This design was run with a modified .lib file in place of the original IHP SG13G2 PDK's. Gate delays, capacitances and power were changed (see the excerpt below), so these are not the results of the original IHP SG13G2. The PDK's .lef, .gds and wire RC files are unchanged.

**src/rtl/fft_iter_addr_gen_pkg.sv**
```systemverilog
// Shared definitions for the iterative FFT address sequencer.
// Latency: n/a (types and constant helpers only).
// Backpressure: n/a.
package fft_iter_addr_gen_pkg;

    // Sequencer states: idle, issuing reads for one stage, waiting for that stage's writes to land.
    typedef enum logic [1:0] {
        ST_IDLE  = 2'd0,
        ST_READ  = 2'd1,
        ST_DRAIN = 2'd2
    } fsm_state_t;

    // Read-to-write latency: RAM read latency followed by butterfly latency.
    function automatic int pipe_lat(input int ram_lat, input int bf_lat);
        return ram_lat + bf_lat;
    endfunction

    // Ping-pong convention: even stages read bank 0, odd stages read bank 1.
    function automatic logic rd_bank_sel(input logic stage_lsb);
        return stage_lsb;
    endfunction

    // Results always go to the bank not being read.
    function automatic logic wr_bank_sel(input logic stage_lsb);
        return ~stage_lsb;
    endfunction

endpackage

```
**src/rtl/fft_iter_addr_gen_if.sv**
```systemverilog
// Control/address bundle between the FFT sequencer and the RAM/butterfly datapath.
// Latency: n/a (wiring only).
// Backpressure: none; the datapath is assumed to always accept the schedule.
interface fft_iter_addr_gen_if #(
    parameter int AWL = 8
);
    localparam int SWL = $clog2(AWL);

    logic             i_START;
    logic             o_BUSY;
    logic             o_DONE;
    logic [SWL-1:0]   o_STAGE;
    logic             o_RD_EN;
    logic             o_RD_BANK;
    logic [AWL-1:0]   o_RD_ADDR_A;
    logic [AWL-1:0]   o_RD_ADDR_B;
    logic [AWL-2:0]   o_TW_ADDR;
    logic             o_BF_VALID;
    logic             o_WR_EN;
    logic             o_WR_BANK;
    logic [AWL-1:0]   o_WR_ADDR_A;
    logic [AWL-1:0]   o_WR_ADDR_B;

    modport master (
        input  i_START,
        output o_BUSY, o_DONE, o_STAGE, o_RD_EN, o_RD_BANK, o_RD_ADDR_A, o_RD_ADDR_B,
               o_TW_ADDR, o_BF_VALID, o_WR_EN, o_WR_BANK, o_WR_ADDR_A, o_WR_ADDR_B
    );

    modport slave (
        output i_START,
        input  o_BUSY, o_DONE, o_STAGE, o_RD_EN, o_RD_BANK, o_RD_ADDR_A, o_RD_ADDR_B,
               o_TW_ADDR, o_BF_VALID, o_WR_EN, o_WR_BANK, o_WR_ADDR_A, o_WR_ADDR_B
    );
endinterface

```
**src/rtl/fft_delay_line.sv**
```systemverilog
// Fixed-depth shift register that carries control/address words alongside the datapath.
// Latency: DEPTH cycles from din to dout.
// Backpressure: none; shifts every cycle, RST empties every slot.
module fft_delay_line #(
    parameter int WIDTH = 1,
    parameter int DEPTH = 1
) (
    input  logic             CLK,
    input  logic             RST,
    input  logic [WIDTH-1:0] din,
    output logic [WIDTH-1:0] dout
);

    logic [WIDTH-1:0] pipe_q [DEPTH];

    // Shift one slot per cycle; reset flushes everything so no stale write escapes.
    always_ff @(posedge CLK) begin
        if (RST) begin
            for (int i = 0; i < DEPTH; i++) pipe_q[i] <= '0;
        end else begin
            pipe_q[0] <= din;
            for (int i = 1; i < DEPTH; i++) pipe_q[i] <= pipe_q[i-1];
        end
    end

    assign dout = pipe_q[DEPTH-1];

endmodule

```
**src/rtl/fft_iter_addr_gen.sv**
```systemverilog
// Read/twiddle/write address sequencer for an in-place iterative radix-2 DIT FFT.
// Latency: first read 1 cycle after START; writes trail reads by RAM_LAT+BF_LAT.
// Backpressure: none; START is ignored unless idle, one butterfly is issued every READ cycle.
module fft_iter_addr_gen
    import fft_iter_addr_gen_pkg::*;
#(
    parameter int AWL     = 8,
    parameter int RAM_LAT = 1,
    parameter int BF_LAT  = 4
) (
    input  logic                CLK,
    input  logic                RST,
    fft_iter_addr_gen_if.master bus
);

    localparam int L   = pipe_lat(RAM_LAT, BF_LAT);
    localparam int SWL = $clog2(AWL);
    localparam int KW  = AWL - 1;
    localparam int DW  = $clog2(L);
    localparam int WRW = 2 + 2 * AWL;

    localparam logic [KW-1:0]  K_LAST = '1;
    localparam logic [DW-1:0]  D_LAST = DW'(L - 1);
    localparam logic [SWL-1:0] S_LAST = SWL'(AWL - 1);
    localparam logic [AWL-1:0] ONE    = AWL'(1);

    fsm_state_t      state_q, state_d;
    logic [KW-1:0]   k_q, k_d;
    logic [SWL-1:0]  stage_q, stage_d;
    logic [DW-1:0]   drain_q, drain_d;
    logic            done_q, done_d;

    logic            rd_en;
    logic [AWL-1:0]  k_ext, span_bit, span_mask, addr_a, addr_b;
    logic [SWL-1:0]  tw_shift;
    logic [KW-1:0]   tw_idx;
    logic [WRW-1:0]  wr_in, wr_out;
    logic [0:0]      bf_vld;

    // Sequencer state and counters; reset returns everything to an idle, cleared schedule.
    always_ff @(posedge CLK) begin
        if (RST) begin
            state_q <= ST_IDLE;
            k_q     <= '0;
            stage_q <= '0;
            drain_q <= '0;
            done_q  <= 1'b0;
        end else begin
            state_q <= state_d;
            k_q     <= k_d;
            stage_q <= stage_d;
            drain_q <= drain_d;
            done_q  <= done_d;
        end
    end

    // Next-state: N/2 butterflies per stage, then L idle cycles so the last write lands first.
    always_comb begin
        state_d = state_q;
        k_d     = k_q;
        stage_d = stage_q;
        drain_d = drain_q;
        done_d  = 1'b0;
        unique case (state_q)
            ST_IDLE: begin
                k_d     = '0;
                stage_d = '0;
                drain_d = '0;
                if (bus.i_START) state_d = ST_READ;
            end
            ST_READ: begin
                if (k_q == K_LAST) begin
                    k_d     = '0;
                    drain_d = '0;
                    state_d = ST_DRAIN;
                end else begin
                    k_d = k_q + 1'b1;
                end
            end
            ST_DRAIN: begin
                if (drain_q == D_LAST) begin
                    drain_d = '0;
                    if (stage_q == S_LAST) begin
                        stage_d = '0;
                        done_d  = 1'b1;
                        state_d = ST_IDLE;
                    end else begin
                        stage_d = stage_q + 1'b1;
                        state_d = ST_READ;
                    end
                end else begin
                    drain_d = drain_q + 1'b1;
                end
            end
            default: state_d = ST_IDLE;
        endcase
    end

    assign rd_en = (state_q == ST_READ);

    // Operand pair = k with a zero inserted at bit 'stage' (A) or a one there (B); idle buses read 0.
    always_comb begin
        k_ext     = {1'b0, k_q};
        span_bit  = ONE << stage_q;
        span_mask = span_bit - ONE;
        addr_a    = ((k_ext & ~span_mask) << 1) | (k_ext & span_mask);
        addr_b    = addr_a | span_bit;
        tw_shift  = S_LAST - stage_q;
        tw_idx    = KW'((k_ext & span_mask) << tw_shift);
        if (!rd_en) begin
            addr_a = '0;
            addr_b = '0;
            tw_idx = '0;
        end
    end

    assign wr_in = {rd_en, rd_en & wr_bank_sel(stage_q[0]), addr_a, addr_b};

    fft_delay_line #(.WIDTH(WRW), .DEPTH(L)) u_wr_dly (
        .CLK  (CLK),
        .RST  (RST),
        .din  (wr_in),
        .dout (wr_out)
    );

    fft_delay_line #(.WIDTH(1), .DEPTH(RAM_LAT)) u_bf_dly (
        .CLK  (CLK),
        .RST  (RST),
        .din  (rd_en),
        .dout (bf_vld)
    );

    assign bus.o_BUSY      = (state_q != ST_IDLE);
    assign bus.o_DONE      = done_q;
    assign bus.o_STAGE     = stage_q;
    assign bus.o_RD_EN     = rd_en;
    assign bus.o_RD_BANK   = rd_bank_sel(stage_q[0]);
    assign bus.o_RD_ADDR_A = addr_a;
    assign bus.o_RD_ADDR_B = addr_b;
    assign bus.o_TW_ADDR   = tw_idx;
    assign bus.o_BF_VALID  = bf_vld[0];
    assign bus.o_WR_EN     = wr_out[WRW-1];
    assign bus.o_WR_BANK   = wr_out[WRW-2];
    assign bus.o_WR_ADDR_A = wr_out[2*AWL-1:AWL];
    assign bus.o_WR_ADDR_B = wr_out[AWL-1:0];

endmodule
```
**src/flat_wrapper.sv**
```systemverilog
// flat-port wrapper written by rule: the top's interface ports become plain ports
module fft_iter_addr_gen_flat import fft_iter_addr_gen_pkg::*;
#(
    parameter int AWL     = 8,
    parameter int RAM_LAT = 1,
    parameter int BF_LAT  = 4
)
  (CLK, RST, bus_i_START, bus_o_BUSY, bus_o_DONE, bus_o_STAGE, bus_o_RD_EN, bus_o_RD_BANK, bus_o_RD_ADDR_A, bus_o_RD_ADDR_B, bus_o_TW_ADDR, bus_o_BF_VALID, bus_o_WR_EN, bus_o_WR_BANK, bus_o_WR_ADDR_A, bus_o_WR_ADDR_B);
  fft_iter_addr_gen_if #(.AWL(AWL)) bus_i ();
  input  logic CLK;
  input  logic RST;
  input wire logic [$bits(bus_i.i_START)-1:0] bus_i_START;
  output wire logic [$bits(bus_i.o_BUSY)-1:0] bus_o_BUSY;
  output wire logic [$bits(bus_i.o_DONE)-1:0] bus_o_DONE;
  output wire logic [$bits(bus_i.o_STAGE)-1:0] bus_o_STAGE;
  output wire logic [$bits(bus_i.o_RD_EN)-1:0] bus_o_RD_EN;
  output wire logic [$bits(bus_i.o_RD_BANK)-1:0] bus_o_RD_BANK;
  output wire logic [$bits(bus_i.o_RD_ADDR_A)-1:0] bus_o_RD_ADDR_A;
  output wire logic [$bits(bus_i.o_RD_ADDR_B)-1:0] bus_o_RD_ADDR_B;
  output wire logic [$bits(bus_i.o_TW_ADDR)-1:0] bus_o_TW_ADDR;
  output wire logic [$bits(bus_i.o_BF_VALID)-1:0] bus_o_BF_VALID;
  output wire logic [$bits(bus_i.o_WR_EN)-1:0] bus_o_WR_EN;
  output wire logic [$bits(bus_i.o_WR_BANK)-1:0] bus_o_WR_BANK;
  output wire logic [$bits(bus_i.o_WR_ADDR_A)-1:0] bus_o_WR_ADDR_A;
  output wire logic [$bits(bus_i.o_WR_ADDR_B)-1:0] bus_o_WR_ADDR_B;
  assign bus_i.i_START = bus_i_START;
  assign bus_o_BUSY = bus_i.o_BUSY;
  assign bus_o_DONE = bus_i.o_DONE;
  assign bus_o_STAGE = bus_i.o_STAGE;
  assign bus_o_RD_EN = bus_i.o_RD_EN;
  assign bus_o_RD_BANK = bus_i.o_RD_BANK;
  assign bus_o_RD_ADDR_A = bus_i.o_RD_ADDR_A;
  assign bus_o_RD_ADDR_B = bus_i.o_RD_ADDR_B;
  assign bus_o_TW_ADDR = bus_i.o_TW_ADDR;
  assign bus_o_BF_VALID = bus_i.o_BF_VALID;
  assign bus_o_WR_EN = bus_i.o_WR_EN;
  assign bus_o_WR_BANK = bus_i.o_WR_BANK;
  assign bus_o_WR_ADDR_A = bus_i.o_WR_ADDR_A;
  assign bus_o_WR_ADDR_B = bus_i.o_WR_ADDR_B;
  fft_iter_addr_gen #(.AWL(AWL), .RAM_LAT(RAM_LAT), .BF_LAT(BF_LAT)) u_core (.CLK(CLK), .RST(RST), .bus(bus_i));
endmodule
```
**config.mk**
```make
export PLATFORM = ihp-sg13g2
export DESIGN_NAME = fft_iter_addr_gen_flat
export DESIGN_NICKNAME = d
export VERILOG_FILES = /design/src/rtl/fft_iter_addr_gen_pkg.sv /design/src/rtl/fft_iter_addr_gen_if.sv /design/src/rtl/fft_delay_line.sv /design/src/rtl/fft_iter_addr_gen.sv /design/src/flat_wrapper.sv
export SDC_FILE = /design/constraint.sdc
export NUM_CORES = 1
export LEC_CHECK = 0
export ABC_AREA = 1
export BUFFER_PORTS_ARGS = -buffer_cell sg13g2_buf_2
export CORE_MARGIN = 20
export CORE_UTILIZATION = 35
export CTS_CLUSTER_DIAMETER = 50
export DETAILED_ROUTE_END_ITERATION = 10
export LIB_FILES = /design/modified/sg13g2_stdcell_typ_1p20V_25C.lib
export PLACE_DENSITY = 0.6
export SETUP_SLACK_MARGIN = 0.02
export SLEW_MARGIN = 20
export SYNTH_ARGS = -nofsm -noshare
export SYNTH_HDL_FRONTEND = slang
export SYNTH_SLANG_ARGS = --single-unit
```
**constraint.sdc**
```tcl
create_clock -name CLK -period 0.8 [get_ports CLK]
set_input_delay 0.12 -clock CLK [delete_from_list [all_inputs] [get_ports CLK]]
set_output_delay 0.12 -clock CLK [all_outputs]
set_load 0.005 [all_outputs]
```
**ihp-sg13g2_excerpts/config.mk**
```make
# From ihp-sg13g2/config.mk (excerpt)
# A value set with ?= is a default, which the design's own settings replace.
export DONT_USE_CELLS += \
sg13g2_lgcp_1 \
sg13g2_sighold \
sg13g2_slgcp_1 \
sg13g2_dfrbp_2
export MIN_ROUTING_LAYER    ?= Metal2
export MAX_ROUTING_LAYER    ?= Metal5
```
**ihp-sg13g2_excerpts/tech.lef**
```lef
# From ihp-sg13g2/lef/sg13g2_tech.lef (excerpt)
LAYER Metal2
  TYPE ROUTING ;
  DIRECTION VERTICAL ;
  PITCH 0.48 ;
  WIDTH 0.20 ;
END Metal2
LAYER Metal3
  TYPE ROUTING ;
  DIRECTION HORIZONTAL ;
  PITCH 0.42 ;
  WIDTH 0.20 ;
END Metal3
LAYER Metal4
  TYPE ROUTING ;
  DIRECTION VERTICAL ;
  PITCH 0.48 ;
  WIDTH 0.20 ;
END Metal4
LAYER Metal5
  TYPE ROUTING ;
  DIRECTION HORIZONTAL ;
  PITCH 0.42 ;
  WIDTH 0.20 ;
END Metal5
# From ihp-sg13g2/lef/sg13g2_stdcell.lef (excerpt)
SITE CoreSite
  CLASS CORE ;
  SIZE 0.48 BY 3.78 ;
END CoreSite
```
**ihp-sg13g2_excerpts/setRC.tcl**
```tcl
# From ihp-sg13g2/setRC.tcl (excerpt)
# kohm/um and pF/um, for estimates until the routed wires are extracted.
set_layer_rc -layer Metal2 -resistance 2.53519E-03 -capacitance 1.69121E-04
set_layer_rc -layer Metal3 -resistance 1.54329E-03 -capacitance 1.82832E-04
set_layer_rc -layer Metal4 -resistance 6.31424E-04 -capacitance 1.66454E-04
set_layer_rc -layer Metal5 -resistance 6.84051E-04 -capacitance 8.57431E-05
set_wire_rc -signal -resistance 2.07259E-03 -capacitance 1.73072E-04
set_wire_rc -clock -resistance 2.48603E-03 -capacitance 1.44812E-04
```
**ihp-sg13g2_excerpts/modified/cells.lib**
```liberty
/* Modified .lib (not the original IHP SG13G2 values) */
/* Excerpt of the modified library that the flow read. Cells: for some kinds of gate, the type with
   the most instances after synthesis of the first run. Some cells of the worst setup path after
   synthesis of the first run are included. Some of that path's arcs have their delay table, with
   only the index points near the path's slews and loads. Where several tables fit an arc's edges,
   the slowest sets its delay; tables that set no delay on this path are left out. Further tables
   are examples, with their first few index points only. Other cells, attributes and tables are
   omitted. */
/* /design/modified/sg13g2_stdcell_typ_1p20V_25C.lib (modified) */
library (sg13g2_stdcell_typ_1p20V_25C) {
  delay_model : table_lookup;
  capacitive_load_unit (1,pf);
  leakage_power_unit : "1pW";
  time_unit : "1ns";
  voltage_unit : "1V";
  nom_voltage : 1.2;
  power_lut_template (POWER_7x7ds1) {
    variable_1 : input_transition_time;
    variable_2 : total_output_net_capacitance;
  }
  lu_table_template (TIMING_DELAY_7x7ds1) {
    variable_1 : input_net_transition;
    variable_2 : total_output_net_capacitance;
  }
  power_lut_template (passive_POWER_7x1ds1) {
    variable_1 : input_transition_time;
  }
  cell (sg13g2_a21oi_1) {
    area : 9.072;
    cell_leakage_power : 156.833;
    pin (Y) {
      direction : "output";
      function : "!((A1*A2)+B1)";
      timing () {
        related_pin : "A1";
        timing_sense : negative_unate;
        timing_type : combinational;
        cell_rise (TIMING_DELAY_7x7ds1) {
          index_1 ("0.0186, 0.0966");
          index_2 ("0.001, 0.0234, 0.039");
          values ( \
            "0.0267388, 0.101861, 0.15318", \
            "0.0414092, 0.120362, 0.171923" \
          );
        }
      }
    }
    pin (A1) {
      direction : "input";
      capacitance : 0.00316462;
    }
    pin (A2) {
      direction : "input";
      capacitance : 0.00320196;
    }
    pin (B1) {
      direction : "input";
      capacitance : 0.0030222;
    }
  }
  cell (sg13g2_and2_1) {
    area : 9.072;
    cell_leakage_power : 210.543;
    pin (X) {
      direction : "output";
      function : "(A*B)";
      timing () {
        related_pin : "A";
        timing_sense : positive_unate;
        timing_type : combinational;
        cell_rise (TIMING_DELAY_7x7ds1) {
          index_1 ("0.0186, 0.0966");
          index_2 ("0.001, 0.0234");
          values ( \
            "0.0397785, 0.0810492", \
            "0.0590923, 0.100947" \
          );
        }
      }
      internal_power () {
        related_pin : "B";
        rise_power (POWER_7x7ds1) {
          index_1 ("0.0186, 0.0966");
          index_2 ("0.001, 0.0234");
          values ( \
            "0.011681, 0.0122827", \
            "0.0113125, 0.0118511" \
          );
        }
      }
    }
    pin (A) {
      direction : "input";
      capacitance : 0.00261884;
    }
    pin (B) {
      direction : "input";
      capacitance : 0.0026122;
    }
  }
  cell (sg13g2_buf_1) {
    area : 7.2576;
    cell_leakage_power : 157.753;
    pin (X) {
      direction : "output";
      function : "A";
    }
    pin (A) {
      direction : "input";
      capacitance : 0.00172018;
    }
  }
  cell (sg13g2_buf_8) {
    area : 23.5872;
    pin (X) {
      direction : "output";
      function : "A";
      timing () {
        related_pin : "A";
        timing_sense : positive_unate;
        timing_type : combinational;
        cell_rise (TIMING_DELAY_7x7ds1) {
          index_1 ("0.0186, 0.0966");
          index_2 ("0.001, 0.1872");
          values ( \
            "0.0391093, 0.0900977", \
            "0.0655749, 0.117387" \
          );
        }
      }
    }
    pin (A) {
      direction : "input";
      capacitance : 0.00650999;
    }
  }
  cell (sg13g2_dfrbpq_1) {
    area : 48.9888;
    cell_leakage_power : 423.728;
    pin (Q) {
      direction : "output";
      function : "IQ";
      timing () {
        related_pin : "CLK";
        timing_sense : non_unate;
        timing_type : rising_edge;
        cell_rise (TIMING_DELAY_7x7ds1) {
          index_1 ("0.0186, 0.0966");
          index_2 ("0.001, 0.0234");
          values ( \
            "0.115671, 0.163951", \
            "0.143473, 0.192179" \
          );
        }
      }
    }
    pin (CLK) {
      direction : "input";
      capacitance : 0.00310204;
      internal_power () {
        rise_power (passive_POWER_7x1ds1) {
          index_1 ("0.0186, 0.0966, 0.174");
          values ( \
            "0.0104945, 0.0101275, 0.0101526" \
          );
        }
      }
    }
    pin (D) {
      direction : "input";
      capacitance : 0.00158997;
    }
    pin (RESET_B) {
      direction : "input";
      capacitance : 0.00569706;
    }
    ff (IQ,IQN) {
      clear : "RESET_B'";
      clocked_on : "CLK";
      next_state : "D";
    }
  }
  cell (sg13g2_inv_1) {
    area : 5.4432;
    cell_leakage_power : 107.105;
    pin (Y) {
      direction : "output";
      function : "!(A)";
      timing () {
        related_pin : "A";
        timing_sense : negative_unate;
        timing_type : combinational;
        cell_rise (TIMING_DELAY_7x7ds1) {
          index_1 ("0.0186, 0.0966");
          index_2 ("0.001, 0.0234");
          values ( \
            "0.0135727, 0.056032", \
            "0.02629, 0.0840701" \
          );
        }
      }
    }
    pin (A) {
      direction : "input";
      capacitance : 0.00260938;
    }
  }
  cell (sg13g2_nand2_1) {
    area : 7.2576;
    cell_leakage_power : 81.2456;
    pin (Y) {
      direction : "output";
      function : "!(A*B)";
      timing () {
        related_pin : "A";
        timing_sense : negative_unate;
        timing_type : combinational;
        cell_fall (TIMING_DELAY_7x7ds1) {
          index_1 ("0.0186, 0.0966");
          index_2 ("0.001, 0.0234");
          values ( \
            "0.0159791, 0.0657953", \
            "0.0280535, 0.0877675" \
          );
        }
      }
      internal_power () {
        related_pin : "B";
        rise_power (POWER_7x7ds1) {
          index_1 ("0.0186, 0.0966, 0.174");
          index_2 ("0.001, 0.0234");
          values ( \
            "0.00201406, 0.00216639", \
            "0.00185655, 0.00202584", \
            "0.00197667, 0.00196217" \
          );
        }
      }
    }
    pin (A) {
      direction : "input";
      capacitance : 0.00253962;
    }
    pin (B) {
      direction : "input";
      capacitance : 0.00262075;
    }
  }
  cell (sg13g2_nor2_1) {
    area : 7.2576;
    cell_leakage_power : 121.068;
    pin (Y) {
      direction : "output";
      function : "!(A+B)";
      timing () {
        related_pin : "A";
        timing_sense : negative_unate;
        timing_type : combinational;
        cell_rise (TIMING_DELAY_7x7ds1) {
          index_1 ("0.0186, 0.0966");
          index_2 ("0.001, 0.0234");
          values ( \
            "0.0318804, 0.131417", \
            "0.0498641, 0.15507" \
          );
        }
      }
    }
    pin (A) {
      direction : "input";
      capacitance : 0.00243254;
    }
    pin (B) {
      direction : "input";
      capacitance : 0.00233525;
    }
  }
  cell (sg13g2_o21ai_1) {
    area : 9.072;
    cell_leakage_power : 107.644;
    pin (Y) {
      direction : "output";
      function : "!((A1+A2)*B1)";
      timing () {
        related_pin : "B1";
        timing_sense : negative_unate;
        timing_type : combinational;
        when : "(!A1 * A2)";
        cell_rise (TIMING_DELAY_7x7ds1) {
          index_1 ("0.0186, 0.0966");
          index_2 ("0.001, 0.0234");
          values ( \
            "0.0165131, 0.0654337", \
            "0.031495, 0.0927713" \
          );
        }
      }
    }
    pin (A1) {
      direction : "input";
      capacitance : 0.00350641;
    }
    pin (A2) {
      direction : "input";
      capacitance : 0.00347422;
    }
    pin (B1) {
      direction : "input";
      capacitance : 0.00333802;
    }
  }
  cell (sg13g2_or2_1) {
    area : 9.072;
    cell_leakage_power : 127.533;
    pin (X) {
      direction : "output";
      function : "(A+B)";
      timing () {
        related_pin : "A";
        timing_sense : positive_unate;
        timing_type : combinational;
        cell_rise (TIMING_DELAY_7x7ds1) {
          index_1 ("0.0186, 0.0966");
          index_2 ("0.001, 0.0234, 0.039");
          values ( \
            "0.0394567, 0.0856387, 0.116042", \
            "0.0654713, 0.11202, 0.14246" \
          );
        }
      }
    }
    pin (A) {
      direction : "input";
      capacitance : 0.00190094;
    }
    pin (B) {
      direction : "input";
      capacitance : 0.00176878;
    }
  }
  cell (sg13g2_tiehi) {
    area : 7.2576;
    cell_leakage_power : 64.4534;
    pin (L_HI) {
      direction : "output";
      function : "1";
    }
  }
  cell (sg13g2_xnor2_1) {
    area : 14.5152;
    cell_leakage_power : 149.971;
    pin (Y) {
      direction : "output";
      function : "!(A^B)";
      timing () {
        related_pin : "A";
        timing_sense : non_unate;
        timing_type : combinational;
        cell_rise (TIMING_DELAY_7x7ds1) {
          index_1 ("0.0186, 0.0966, 0.174");
          index_2 ("0.001, 0.0234, 0.039");
          values ( \
            "0.0397092, 0.136083, 0.201733", \
            "0.0598146, 0.159566, 0.225482", \
            "0.0723045, 0.179848, 0.246333" \
          );
        }
      }
    }
    pin (A) {
      direction : "input";
      capacitance : 0.00567801;
    }
    pin (B) {
      direction : "input";
      capacitance : 0.00513919;
    }
  }
}
```
Results with the modified .lib:
Word-level counts from Yosys, hierarchy flattened --
Memory sizes are Yosys's and may differ from the RTL's. Index checks and enable logic that the tools add are counted.
Word-level totals: word-level logic and storage cells 73, RAM bits 91, memories 2, output and inout port bits 49, bits in registers 16, bits of input ports 3
Cells by class: bitwise operators 14, reductions and logical operators 10, shifts and indexed selects 2, equality and inequality tests 8, add/sub/neg operators 5, mux-type cells 27
Memories:
- u_core.u_wr_dly.pipe_q | words 5, bits a word 18, rd ports 5, clocked after memory_dff 0, write ports 5, RTL line fft_delay_line.sv:14 | logic [WIDTH-1:0] pipe_q [DEPTH];
- u_core.u_bf_dly.pipe_q | words 1, bits a word 1, rd ports 1, clocked after memory_dff 0, write ports 1, RTL line fft_delay_line.sv:14
Operators by type and width (number):
- $mux W18 | 5
- $mux W8 | 2
- $or A8 B8 Y8 | 2
- $mux W7 | 2
- $pmux W7 S2 | 1
- $mux W3 | 4
- $pmux W3 S3 | 1
- $and A7 B8 Y8 | 1
- $shl A1 B3 Y8 const A | 1
- $shl A8 B3 Y7 | 1
- $sub A8 B1 Y8 const B | 1
- $add A7 B1 Y7 const B | 1
- $and A7 B7 Y7 | 1
- $eq A7 B7 Y1 const B | 1
- $mux W1 | 7
- $not A7 Y7 | 1
- $add A3 B1 Y3 const B | 2
- $eq A3 B3 Y1 const B | 2
- $mux W2 | 3
- $pmux W2 S3 | 1
- $pmux W3 S2 | 1
- $reduce_bool A2 Y1 | 3
- $or A1 B1 Y1 | 5
- $ne A2 B2 Y1 const B | 2
- other kinds (12) | 15

Longest topological paths before layout --
Gate-level depths: netlist of the first run.
depth in word-level cells 8, gate-level depth with buffers 11, depth with buffers taken out 10

Modules after synthesis --
From an unflattened synthesis of the first run, not the netlist that was laid out.
Unflattened totals: cells, all modules 518, area total of the unflattened synthesis 9004.7 µm²
Modules (own cells, without submodules):
- fft_delay_line (u_core.u_wr_dly) | sequential area each 4409.0 µm², area an instance 6470.2 µm², cells each 299, times used 1
- fft_iter_addr_gen | sequential area each 783.8 µm², area an instance 2460.2 µm², cells each 215, times used 1
- fft_delay_line (u_core.u_bf_dly) | sequential area each 49.0 µm², area an instance 74.4 µm², cells each 4, times used 1

Worst setup path before layout of the first run --
No wires, ideal clock.
kind register to output, start reg u_core.stage_q[0], in the netlist u_core.bus.o_STAGE[0], end out bus_o_RD_ADDR_A[6], buffers on the path 2, slack 0.205 ns, required time 0.680 ns, cell stages (with the launch flop) 11, arrival time 0.475 ns, path through dfrbpq_1 buf_8 nand2_1 inv_1 nand2_2 inv_1 nand2_1 o21ai_1 nand2_1 inv_1 buf_1
Between the ends: longest elaborated chain between the ends 6, elaborated cells on any way between the ends 7, those cells by class 1 x add/sub; 1 x shift; 1 x mux; 4 x bitwise
RTL lines:
- start, declared | RTL line fft_iter_addr_gen.sv:29 | logic [SWL-1:0] stage_q, stage_d;
- start signal, assigned | RTL line fft_iter_addr_gen.sv:51 | stage_q <= stage_d;
- $shl A1 B3 Y8 (*) | RTL line fft_iter_addr_gen.sv:104 | span_bit = ONE << stage_q;
- $sub A8 B1 Y8 (*) | RTL line fft_iter_addr_gen.sv:105 | span_mask = span_bit - ONE;
- $not A7 Y7 | RTL line fft_iter_addr_gen.sv:106 | addr_a = ((k_ext & ~span_mask) << 1) | (k_ext & span_mask);
- $and A7 B7 Y7 | RTL line fft_iter_addr_gen.sv:106
- $or A8 B8 Y8 (*) | RTL line fft_iter_addr_gen.sv:106
- $mux W8 (*) | RTL line fft_iter_addr_gen.sv:110 | if (!rd_en) begin
- end, declared | RTL line flat_wrapper.sv:18 | output wire logic [$bits(bus_i.o_RD_ADDR_A)-1:0] bus_o_RD_ADDR_A;
Every way passes the cells marked *; elsewhere a longest branch is shown, timed or not.

Worst setup path in the final report of the first run --
start reg u_core.stage_q[1], in the netlist u_core.bus.o_STAGE[1], end out bus_o_RD_ADDR_A[5]
Same word-level chain as after synthesis.

The excerpt's cells in the synthesized netlist of the first run --
Instances and area:
- dfrbpq_1 | number 106, total area 5192.8 µm²
- and2_1 | number 73, total area 662.3 µm²
- nand2_1 | number 66, total area 479.0 µm²
- buf_1 | number 43, total area 312.1 µm²
- inv_1 | number 37, total area 201.4 µm²
- o21ai_1 | number 24, total area 217.7 µm²
- a21oi_1 | number 23, total area 208.7 µm²
- nor2_1 | number 11, total area 79.8 µm²
- buf_8 | number 2, total area 47.2 µm²
- xnor2_1 | number 1, total area 14.5 µm²
- or2_1 | number 1, total area 9.1 µm²
- tiehi | number 1, total area 7.3 µm²
- other types (13) | number 42, total area 411.9 µm²
- all cells | number 430, total area 7843.7 µm²

Cell delays on the worst setup path before layout of the first run --
No wires, ideal clock.
Start of the path: kind register to output, clock arrival at the launching flip-flop 0.0000 ns
Arcs:
- dfrbpq_1 | arc CLK -> Q, edge in and out rise -> rise, input slew 0.0000 ns, fanout 3, output load 0.0134 pF, cell delay 0.1356 ns
- buf_8 | arc A -> X, edge in and out rise -> rise, input slew 0.0478 ns, fanout 10, output load 0.0344 pF, cell delay 0.0582 ns
- nand2_1 | arc B -> Y, edge in and out rise -> fall, input slew 0.0222 ns, fanout 2, output load 0.0051 pF, cell delay 0.0282 ns
- inv_1 | arc A -> Y, edge in and out fall -> rise, input slew 0.0244 ns, fanout 4, output load 0.0129 pF, cell delay 0.0376 ns
- nand2_2 | arc A -> Y, edge in and out rise -> fall, input slew 0.0398 ns, fanout 4, output load 0.0105 pF, cell delay 0.0295 ns
- inv_1 | arc A -> Y, edge in and out fall -> rise, input slew 0.0248 ns, fanout 4, output load 0.0101 pF, cell delay 0.0324 ns
- nand2_1 | arc A -> Y, edge in and out rise -> fall, input slew 0.0328 ns, fanout 2, output load 0.0065 pF, cell delay 0.0308 ns
- o21ai_1 | arc B1 -> Y, edge in and out fall -> rise, input slew 0.0272 ns, fanout 1, output load 0.0026 pF, cell delay 0.0217 ns
- nand2_1 | arc A -> Y, edge in and out rise -> fall, input slew 0.0398 ns, fanout 4, output load 0.0105 pF, cell delay 0.0416 ns
- inv_1 | arc A -> Y, edge in and out fall -> rise, input slew 0.0390 ns, fanout 1, output load 0.0017 pF, cell delay 0.0184 ns
- buf_1 | arc A -> X, edge in and out rise -> rise, input slew 0.0131 ns, fanout 1, output load 0.0050 pF, cell delay 0.0414 ns
End of the path: arrival time 0.4754 ns, required time 0.6800 ns, slack 0.2046 ns

Results with the modified .lib:
==> flow_metrics.py, run 1 <==
metrics = {
    "detailed_routing": {
        "antenna_left": 0,
        "dr_total_vias": 3117,
        "first_pass_iters": 5,
        "via_per_inst": 4.89,
        "initialDrtViolationCount": 328,
        "avgRoutedWirePerCell_um": 20.1,
        "wirelength_um": 12800,
        "drc": 0,
    },
    "sta": {
        "maxSlewHeadroom": 0.933,
        "fin_crit_ns": 0.811,
        "fmax_mhz": 1230,
        "hold_viol": 0,
        "setup_viol": 2,
        "setup_tns_ns": -0.0190,
        "min_period_over_period": 1.01,
        "tightest_slew_ns": 0.168,
        "maxSlewViolCount": 0,
        "fin_skew_ns": 0.00431,
        "drv_fanout": 1,
        "rsz0062_at_grt": "true",
        "setup_ws_ns": -0.0114,
    },
    "yosys": {
        "ys_seq_elements": 106,
        "ys.flop_type": "dfrbpq_1",
        "synthCells": 430,
        "yosysSeqAreaShare": 0.662,
        "ys_warn_count": 2,
        "synth_cell_types": 25,
        "avgSynthCellArea_um2": 18.2,
        "syn_area_mm2": 0.00784,
    },
    "global_route": {
        "antenna_found_initial": 0,
        "gr-total-overflow": 0,
        "grt_use_total": 0.0474,
        "grt_pass1_vias": 2970,
        "grt_pass1_wl_um": 19400,
        "grt_max_degree": 17,
    },
    "worst_setup_path": {
        "cp_max_fo": 5,
        "crit_start": "u_core.bus.o_STAGE[1]",
        "crit_type": "reg -> out",
        "crit_path_end": "bus_o_RD_ADDR_A[5]",
        "r2r_end": "u_core.u_wr_dly.pipe_q[0][2]",
        "reg2regPathDepth": 12,
        "reg2reg_slack_ns": 0.05,
        "cp-start-kind": "register",
        "end_kind": "output port",
        "crit_required_ns": 0.68,
        "regToRegStartpoint": "u_core.state_q[0]",
        "arrival_ns": 0.69,
    },
    "status": {
        "violations": "max-fanout violations, negative setup slack",
        "outcome": "finished, violations left",
    },
    "placement": {
        "gp_congestion": 0.520,
        "post-place-ws_ns": 0.0711,
        "dp.cells": 564,
        "hpwlAfterDp_um": 8690,
        "portBuffers": 51,
    },
    "layout": {
        "final_layout_size_suffix_gt1_frac": 0.241,
        "layout_commonest_cell": "tiehi",
        "final_cell_mix": "106 x tiehi, 100 x dfrbpq_1, 73 x and2_1",
        "syn_to_final_growth_pct": 32.3,
        "num-fill-cells": 1232,
        "seq_area_mm2": 0.00520,
        "fin_util": 0.484,
        "multiInputGateArea_mm2": 0.00215,
        "nets": 637,
        "final_cells": 638,
        "n_antenna_cell": 0,
    },
    "power": {
        "switching_share": 0.146,
        "power_uw": 13700,
        "clkPwrFrac": 0.415,
        "pwr_density_cell_mw_per_mm2": 1320,
        "p_leak_uw": 0.846,
        "power.share.sequential": 0.512,
        "comb_power_share": 0.073,
        "vdd_drop_max_uv": 10400,
        "p_switching_uw": 2010,
        "p_int_uw": 11700,
    },
    "die": {
        "rows": 38,
        "chipWidth_um": 190,
        "start_util": 0.366,
        "die_area_mm2": 0.0360,
        "io_pins": 52,
        "n_tap_cell": 0,
        "core_area_mm2": 0.0214,
        "die_height_um": 190,
    },
    "clock_tree": {
        "holdBufCountCts": 0,
        "cts_buffer_depth": 2,
        "numCtsBuffers": 17,
        "clkSlewWorstSetupHoldPaths_ns": 0.02,
        "cts_htree_levels": 4,
        "cts_tree": "done",
        "cts_sinks": 106,
        "clk_latency_ns": 0.17,
        "root_buffer": "buf_8",
    },
    "min_path": {
        "min_path_type": "in -> reg",
        "hold_path.startpoint": "RST",
    },
    "flow_run": {
        "maxCapViolations": 0,
    },
}
## worst min path at each step
stage                                          to  slack [ns]  cells after the start
finish                          u_core.drain_q[2]        0.08                      2
floorplan           u_core.u_wr_dly.pipe_q[0][17]        0.17                      1
global placement    u_core.u_wr_dly.pipe_q[0][71]        0.17                      1
global route                    u_core.drain_q[2]        0.07                      2
detailed placement  u_core.u_wr_dly.pipe_q[0][20]        0.17                      1
CTS                             u_core.drain_q[2]        0.06                      2
## synth_stat cells (2+ instances only)
master,number,share of area
buf_1,43,0.040
buf_4,2,0.0037
nand4_1,2,0.0028
nor3_1,2,0.0023
a21oi_1,23,0.027
nor2_2,4,0.0056
nor2b_1,2,0.0023
nand2_1,66,0.061
nand3_1,18,0.021
o21ai_1,24,0.028
dfrbpq_1,106,0.66
nand2b_1,4,0.0046
buf_8,2,0.0060
nand2_2,2,0.0028
and2_1,73,0.084
inv_1,37,0.026
nor2_1,11,0.010
inv_2,2,0.0019
## worst max-delay path: stages, from the launching register on
cell and delay [ns]:
dfrbpq_2 0.16, nor2_2 0.05, buf_2 0.05, o21ai_1 0.10, a21oi_2 0.06, buf_1 0.05
buf_2 0.05
## registers in the layout, indices dropped and copies added (netlist names)
name,cells
u_core.k_q,7
u_core.bus.o_STAGE,3
u_core.bus.o_DONE,1
u_core.u_wr_dly.pipe_q,90
u_core.state_q,2
u_core.drain_q,3
## power groups by stage
stage          clock [µW]  combinational (µW)  sequential (µW)
6_report             5700                1000             7040
4_1_cts              5820                 848             7040
2_1_floorplan           0                 468             7050
3_5_place_dp            0                 643             7080
5_1_grt              6010                1100             7050
3_3_place_gp            0                 642             7070
## metal layers
layer,global-route usage,routed length [µm],up-vias
Metal5,0,0,-
Metal4,0.00185,918,0
Metal3,0.0663,4680,153
Metal2,0.129,7230,1256
Metal1,-,-,1708
## what timing repair did
action,CTS,global route
pin swaps,9,18
setup endpoints to repair,21,29
resized for setup,38,46
setup buffers,33,20
## layout make-up
cell class | instances | area share
timing repair buffer | 128 | 0.110
inverter | 39 | 0.0262
clock buffer | 23 | 0.0806
multi-input combinational | 236 | 0.208
sequential | 106 | 0.501
tie | 106 | 0.0741
## cell families (layout without fill, tap and decap cells)
kind of cell           Yosys count  count (layout)  synth area share
AO/OA/AOI/OAI                   48              48            0.0560
XOR/XNOR                         1               1           0.00185
buffers and inverters           87             190            0.0782
flip-flops                     106             106             0.662
other                            1             106          0.000925
AND/OR/NAND/NOR                187             187             0.201
## metrics by stage
step                      cell area [µm²]  hold WS, ns
after CTS                           10100       0.0576
after global routing                10400       0.0738
after global placement               8860        0.174
after detailed placement             8860        0.174
after floorplan                      8610        0.173
final                               10400       0.0770
No activity file was read; power rests on OpenSTA's default activity.
==> inputs of run 2 (changes only) <==
==> constraint.sdc (replaced) <==
create_clock -name CLK -period 0.91 [get_ports CLK]
set_input_delay 0.1365 -clock CLK [delete_from_list [all_inputs] [get_ports CLK]]
set_output_delay 0.1365 -clock CLK [all_outputs]
set_load 0.005 [all_outputs]
Results with the modified .lib:
==> run 2 against run 1 <==
- the run ends with max-fanout violations unresolved
- total power down 14%
- global-route usage down 0.37 points
- highest routed layer is now Metal5
- critical path type unchanged
- count of clock-buffer cells in the layout stayed put
- non-clock buffer count is 44 lower
- critical path depth is 1 higher
- register-to-register slack gained 0.17 ns
- cell area decreased by 5.6%
- die area unchanged
- final cell count decreased by 6.9%
- largest cell class unchanged
==> flow_metrics.py, run 2 (synthesis results as in run 1) <==
metrics = {
    "worst_setup_path": {
        "cp.depth": 7,
        "reg2reg_slack_ns": 0.22,
        "arrival_ns": 0.70,
        "crit_type": "reg -> out",
        "regToRegStartpoint": "u_core.k_q[1]",
        "crit_start": "u_core.bus.o_STAGE[0]",
        "end_kind": "output port",
        "crit_path_end": "bus_o_TW_ADDR[2]",
        "cp.buffers_inverters": 4,
        "r2r_end": "u_core.state_q[1]",
        "crit_required_ns": 0.77,
        "slowest_delay_ns": 0.16,
        "reg2regPathDepth": 5,
        "cpLargestDelayFamily": "buffers and inverters",
        "cp_common_cell": "buf_2",
        "cp_cell_sequence": "inv_2 -> buf_2 -> nor2_2 -> inv_1 -> o21ai_1 -> and2_1 -> buf_2",
        "cp_max_fo": 6,
        "cp-start-kind": "register",
        "slowest_stage": "dfrbpq_2",
    },
    "detailed_routing": {
        "initialDrtViolationCount": 94,
        "metal4_length_um": 330,
        "via_per_inst": 4.81,
        "dr_total_vias": 2859,
        "drc": 0,
        "dr_wl_metal3_um": 4550,
        "wirelength_um": 11400,
        "wl_metal2_um": 6490,
        "antenna_left": 0,
        "avgRoutedWirePerCell_um": 19.2,
        "first_pass_iters": 4,
    },
    "layout": {
        "reg_top3": "u_core.u_wr_dly.pipe_q: 90 flops, u_core.k_q: 7 flops",
        "final_layout_size_suffix_gt1_frac": 0.172,
        "final_cell_mix": "106 x tiehi, 100 x dfrbpq_1, 73 x and2_1",
        "num-fill-cells": 1283,
        "largest_reg_flops": 90,
        "n_antenna_cell": 0,
        "final_cells": 594,
        "layout_commonest_cell": "tiehi",
        "nets": 593,
        "syn_to_final_growth_pct": 24.9,
        "regMostFlops": "u_core.u_wr_dly.pipe_q",
    },
    "sta": {
        "setup_ws_ns": 0.0711,
        "tightest_slew_ns": 0.129,
        "min_period_over_period": 0.922,
        "fin_skew_ns": 0.00283,
        "hold_slack_ns": 0.0833,
        "maxSlewHeadroom": 0.948,
        "hold_viol": 0,
        "drv_fanout": 1,
        "setup_viol": 0,
        "rsz0062_at_grt": "true",
        "maxSlewViolCount": 0,
        "fin_crit_ns": 0.839,
        "setup_tns_ns": 0,
        "fmax_mhz": 1190,
    },
    "die": {
        "core_area_mm2": 0.0214,
        "chipWidth_um": 190,
        "die_height_um": 190,
        "n_tap_cell": 0,
        "io_pins": 52,
        "start_util": 0.366,
        "rows": 38,
        "die_area_mm2": 0.0360,
    },
    "global_route": {
        "grt_pass1_wl_um": 18200,
        "grt_use_total": 0.0437,
        "grt_pass1_vias": 2890,
        "grt_max_degree": 17,
        "antenna_found_initial": 0,
        "gr-total-overflow": 0,
    },
    "power": {
        "pwr_density_cell_mw_per_mm2": 1210,
        "vdd_drop_max_uv": 8720,
        "p_leak_uw": 0.866,
        "power_uw": 11800,
    },
    "placement": {
        "gp_congestion": 0.522,
        "hpwlAfterDp_um": 8690,
        "post-place-ws_ns": 0.170,
        "portBuffers": 51,
        "dp.cells": 562,
    },
    "clock_tree": {
        "cts_buffer_depth": 2,
        "clkSlewWorstSetupHoldPaths_ns": 0.02,
        "root_buffer": "buf_8",
        "cts_sinks": 106,
        "cts_tree": "done",
        "numCtsBuffers": 17,
        "cts_htree_levels": 4,
        "clk_latency_ns": 0.17,
    },
    "flow_run": {
        "maxCapViolations": 0,
    },
    "min_path": {
        "min_path_type": "in -> reg",
        "hold_path.startpoint": "RST",
    },
    "status": {
        "violations": "max-fanout violations",
        "outcome": "finished, violations left",
    },
}
-- run 2: cell types whose count changed in the layout (fill, tap and decap cells not counted), sizes merged --
cell	previous run	this run
buf	151	107
-- run 2: stage by stage --
step / utilization / area, µm²
finish: 0.457 / 9800
global route: 0.457 / 9800
CTS: 0.453 / 9710
detailed placement: 0.413 / 8850
global placement: 0.413 / 8850
floorplan: - / 8610
-- run 2: metal layers --
layer,GRT usage,vias up,part of all wire
Metal1,-,1608,-
Metal5,0,-,0.00079
Metal2,0.114,1182,0.57
Metal4,0,2,0.029
Metal3,0.0664,67,0.40
-- run 2: report_power, final --
group	total [µW]	internal, µW	switching [µW]
Combinational	617	229	388
Sequential	6200	6150	53.4
Clock	4990	3760	1230
Total	11800	10100	1670
-- run 2: how the worst min path moves through the flow --
stage | endpoint | slack, ns | depth (start not counted)
final | u_core.drain_q[1] | 0.08 | 2
after global placement | u_core.u_wr_dly.pipe_q[0][58] | 0.17 | 1
after detailed placement | u_core.u_wr_dly.pipe_q[0][25] | 0.17 | 1
after CTS | u_core.drain_q[1] | 0.07 | 2
after floorplan | u_core.u_wr_dly.pipe_q[0][18] | 0.17 | 1
after global routing | u_core.drain_q[1] | 0.07 | 2
-- run 2: repair_timing --
item	4_1_cts	5_1_grt
setup buffers	3	6
pin swaps	2	4
gates resized for setup	3	16
setup endpoints to repair	10	18
hold buffers	0	0
-- run 2: area by class of cell --
type,count,area [µm²],area share
multi-input combinational,236,2050,0.209
sequential,106,5200,0.531
clock buffer,23,836,0.0854
tie,106,769,0.0785
inverter,39,229,0.0233
timing repair buffer,84,706,0.0721
-- run 2: worst register-to-register path, delay by kind of cell (launching register included) --
family | cells | stage delay, ns
AND/OR/NAND/NOR | 4 | 0.34
flip-flops | 1 | 0.18
AO/OA/AOI/OAI | 1 | 0.08
==> inputs of run 3 (changes only) <==
--- a/config.mk
+++ b/config.mk
@@ -9,6 +9,7 @@
 export BUFFER_PORTS_ARGS = -buffer_cell sg13g2_buf_2
 export CORE_MARGIN = 20
 export CORE_UTILIZATION = 35
+export CTS_BUF_LIST = sg13g2_buf_4 sg13g2_buf_8
 export CTS_CLUSTER_DIAMETER = 50
 export DETAILED_ROUTE_END_ITERATION = 10
 export LIB_FILES = /design/modified/sg13g2_stdcell_typ_1p20V_25C.lib
Results with the modified .lib:
==> run 3 against run 2 <==
- the flow still finishes with violations (max-fanout violations)
- clock skew is 0.0013 ns higher
- final cell count down 1.0%
- die area did not move
- worst hold slack improved by 0.034 ns
- routed wire length fell by 1.9%
- largest power group unchanged
- setup slack better by 0.010 ns
- largest cell class unchanged
==> flow_metrics.py, run 3 (synthesis results as in run 1) <==
metrics = {
    "sta": {
        "min_period_over_period": 0.911,
        "tightest_slew_ns": 0.131,
        "drv_fanout": 1,
        "rsz0062_at_grt": "false",
        "fmax_mhz": 1210,
        "maxSlewViolCount": 0,
        "setup_viol": 0,
        "fin_crit_ns": 0.829,
        "setup_tns_ns": 0,
        "maxSlewHeadroom": 0.948,
        "fin_skew_ns": 0.00410,
        "hold_viol": 0,
    },
    "clock_tree": {
        "root_buffer": "buf_8",
        "cts_sinks": 106,
        "cts_buffer_depth": 2,
        "numCtsBuffers": 17,
        "cts_htree_levels": 4,
        "cts_tree": "done",
        "clk_latency_ns": 0.14,
        "clkSlewWorstSetupHoldPaths_ns": 0.02,
        "holdBufCountCts": 0,
    },
    "worst_setup_path": {
        "end_kind": "output port",
        "arrival_ns": 0.69,
        "crit_required_ns": 0.77,
        "cpLargestDelayFamily": "buffers and inverters",
        "crit_type": "reg -> out",
        "slowest_stage": "dfrbpq_2",
        "regToRegStartpoint": "u_core.k_q[1]",
        "cp_max_fo": 6,
        "cp_common_cell": "nand2_1",
        "slowest_delay_ns": 0.16,
        "cp.buffers_inverters": 4,
        "cp-start-kind": "register",
        "crit_start": "u_core.bus.o_STAGE[1]",
        "cp_cell_sequence": "nand2_1 -> inv_1 -> nand2_2 -> inv_1 -> nand2_1 -> o21ai_1 -> inv_1 -> o21ai_1 -> nand2_1 -> nand2_1 -> buf_2",
    },
    "power": {
        "pwr_density_cell_mw_per_mm2": 1060,
        "p_leak_uw": 0.880,
        "vdd_drop_max_uv": 17100,
        "power_uw": 9970,
    },
    "min_path": {
        "hold_path.startpoint": "RST",
        "min_path_type": "in -> reg",
    },
    "layout": {
        "reg_top3": "u_core.u_wr_dly.pipe_q: 90 flops, u_core.k_q: 7 flops",
        "final_cell_mix": "106 x tiehi, 102 x dfrbpq_1, 73 x and2_1",
        "num-fill-cells": 1306,
        "syn_to_final_growth_pct": 19.6,
        "final_layout_size_suffix_gt1_frac": 0.160,
        "layout_commonest_cell": "tiehi",
        "seq_area_mm2": 0.00520,
        "n_antenna_cell": 0,
        "multiInputGateArea_mm2": 0.00204,
        "largest_reg_flops": 90,
        "fin_util": 0.437,
        "regMostFlops": "u_core.u_wr_dly.pipe_q",
        "nets": 587,
    },
    "die": {
        "chipWidth_um": 190,
        "rows": 38,
        "io_pins": 52,
        "core_area_mm2": 0.0214,
        "die_area_mm2": 0.0360,
        "start_util": 0.366,
        "n_tap_cell": 0,
        "die_height_um": 190,
    },
    "status": {
        "outcome": "finished, violations left",
        "violations": "max-fanout violations",
    },
    "detailed_routing": {
        "via_per_inst": 4.85,
        "avgRoutedWirePerCell_um": 19.0,
        "wirelength_um": 11200,
        "antenna_left": 0,
        "initialDrtViolationCount": 129,
        "drc": 0,
        "first_pass_iters": 4,
        "dr_total_vias": 2849,
    },
    "flow_run": {
        "maxCapViolations": 0,
    },
    "global_route": {
        "grt_pass1_vias": 2866,
        "grt_pass1_wl_um": 18100,
        "grt_use_total": 0.0436,
        "antenna_found_initial": 0,
        "grt_max_degree": 17,
        "gr-total-overflow": 0,
    },
    "placement": {
        "gp_congestion": 0.522,
        "portBuffers": 51,
        "hpwlAfterDp_um": 8690,
    },
}
[run 3: layout make-up]
| class | count | share of cell area |
|---|---|---|
| Timing Repair Buffer | 78 | 0.0704 |
| Inverter | 39 | 0.0238 |
| Tie cell | 106 | 0.0820 |
| Sequential cell | 106 | 0.554 |
| Clock buffer | 23 | 0.0520 |
| Multi-Input combinational cell | 236 | 0.217 |
[run 3: final timing paths]
kind | to | slack [ns] | cells after the start
max reg2reg | u_core.state_q[1] | 0.22 | 5
max | bus_o_TW_ADDR[6] | 0.08 | 11
min reg2reg | u_core.u_wr_dly.pipe_q[0][49] | 0.18 | 1
min | u_core.drain_q[1] | 0.12 | 2
[run 3: routing by layer]
| metal | track usage | routed length (µm) | vias to the layer above |
|---|---|---|---|
| Metal1 | - | - | 1598 |
| Metal4 | 0 | 506 | 4 |
| Metal3 | 0.0671 | 4540 | 81 |
| Metal5 | 0 | 9 | - |
| Metal2 | 0.113 | 6120 | 1166 |
[run 3: what timing repair did]
action / in CTS / in global routing
resized for setup: 0 / 10
pin swaps: 1 / 0
gates cloned: 0 / 0
endpoints found under the setup margin: 1 / 17
setup buffers: 3 / 0
[run 3: power breakdown]
group,internal [µW],switching (µW),total (µW)
sequential,6140,58.6,6200
combinational,210,366,576
clock,2130,1070,3200
total,8470,1500,9970
[run 3: per-stage QoR]
stage                     area (µm²)  std cells  worst slack, ns  hold WS (ns)
final                           9380        588           0.0813         0.117
after CTS                       9360        588           0.0315         0.106
after floorplan                 8610        535            0.298         0.173
after global placement          8850        562            0.175         0.174
after detailed placement        8850        562            0.170         0.174
after global routing            9380        588           0.0207         0.104
[run 3: worst register-to-register path, delay by kind of cell (launching register included)]
kind | cells | stage delay, ns
and+or+nand+nor | 4 | 0.34
DFF | 1 | 0.18
AOI/OAI and AO/OA | 1 | 0.08
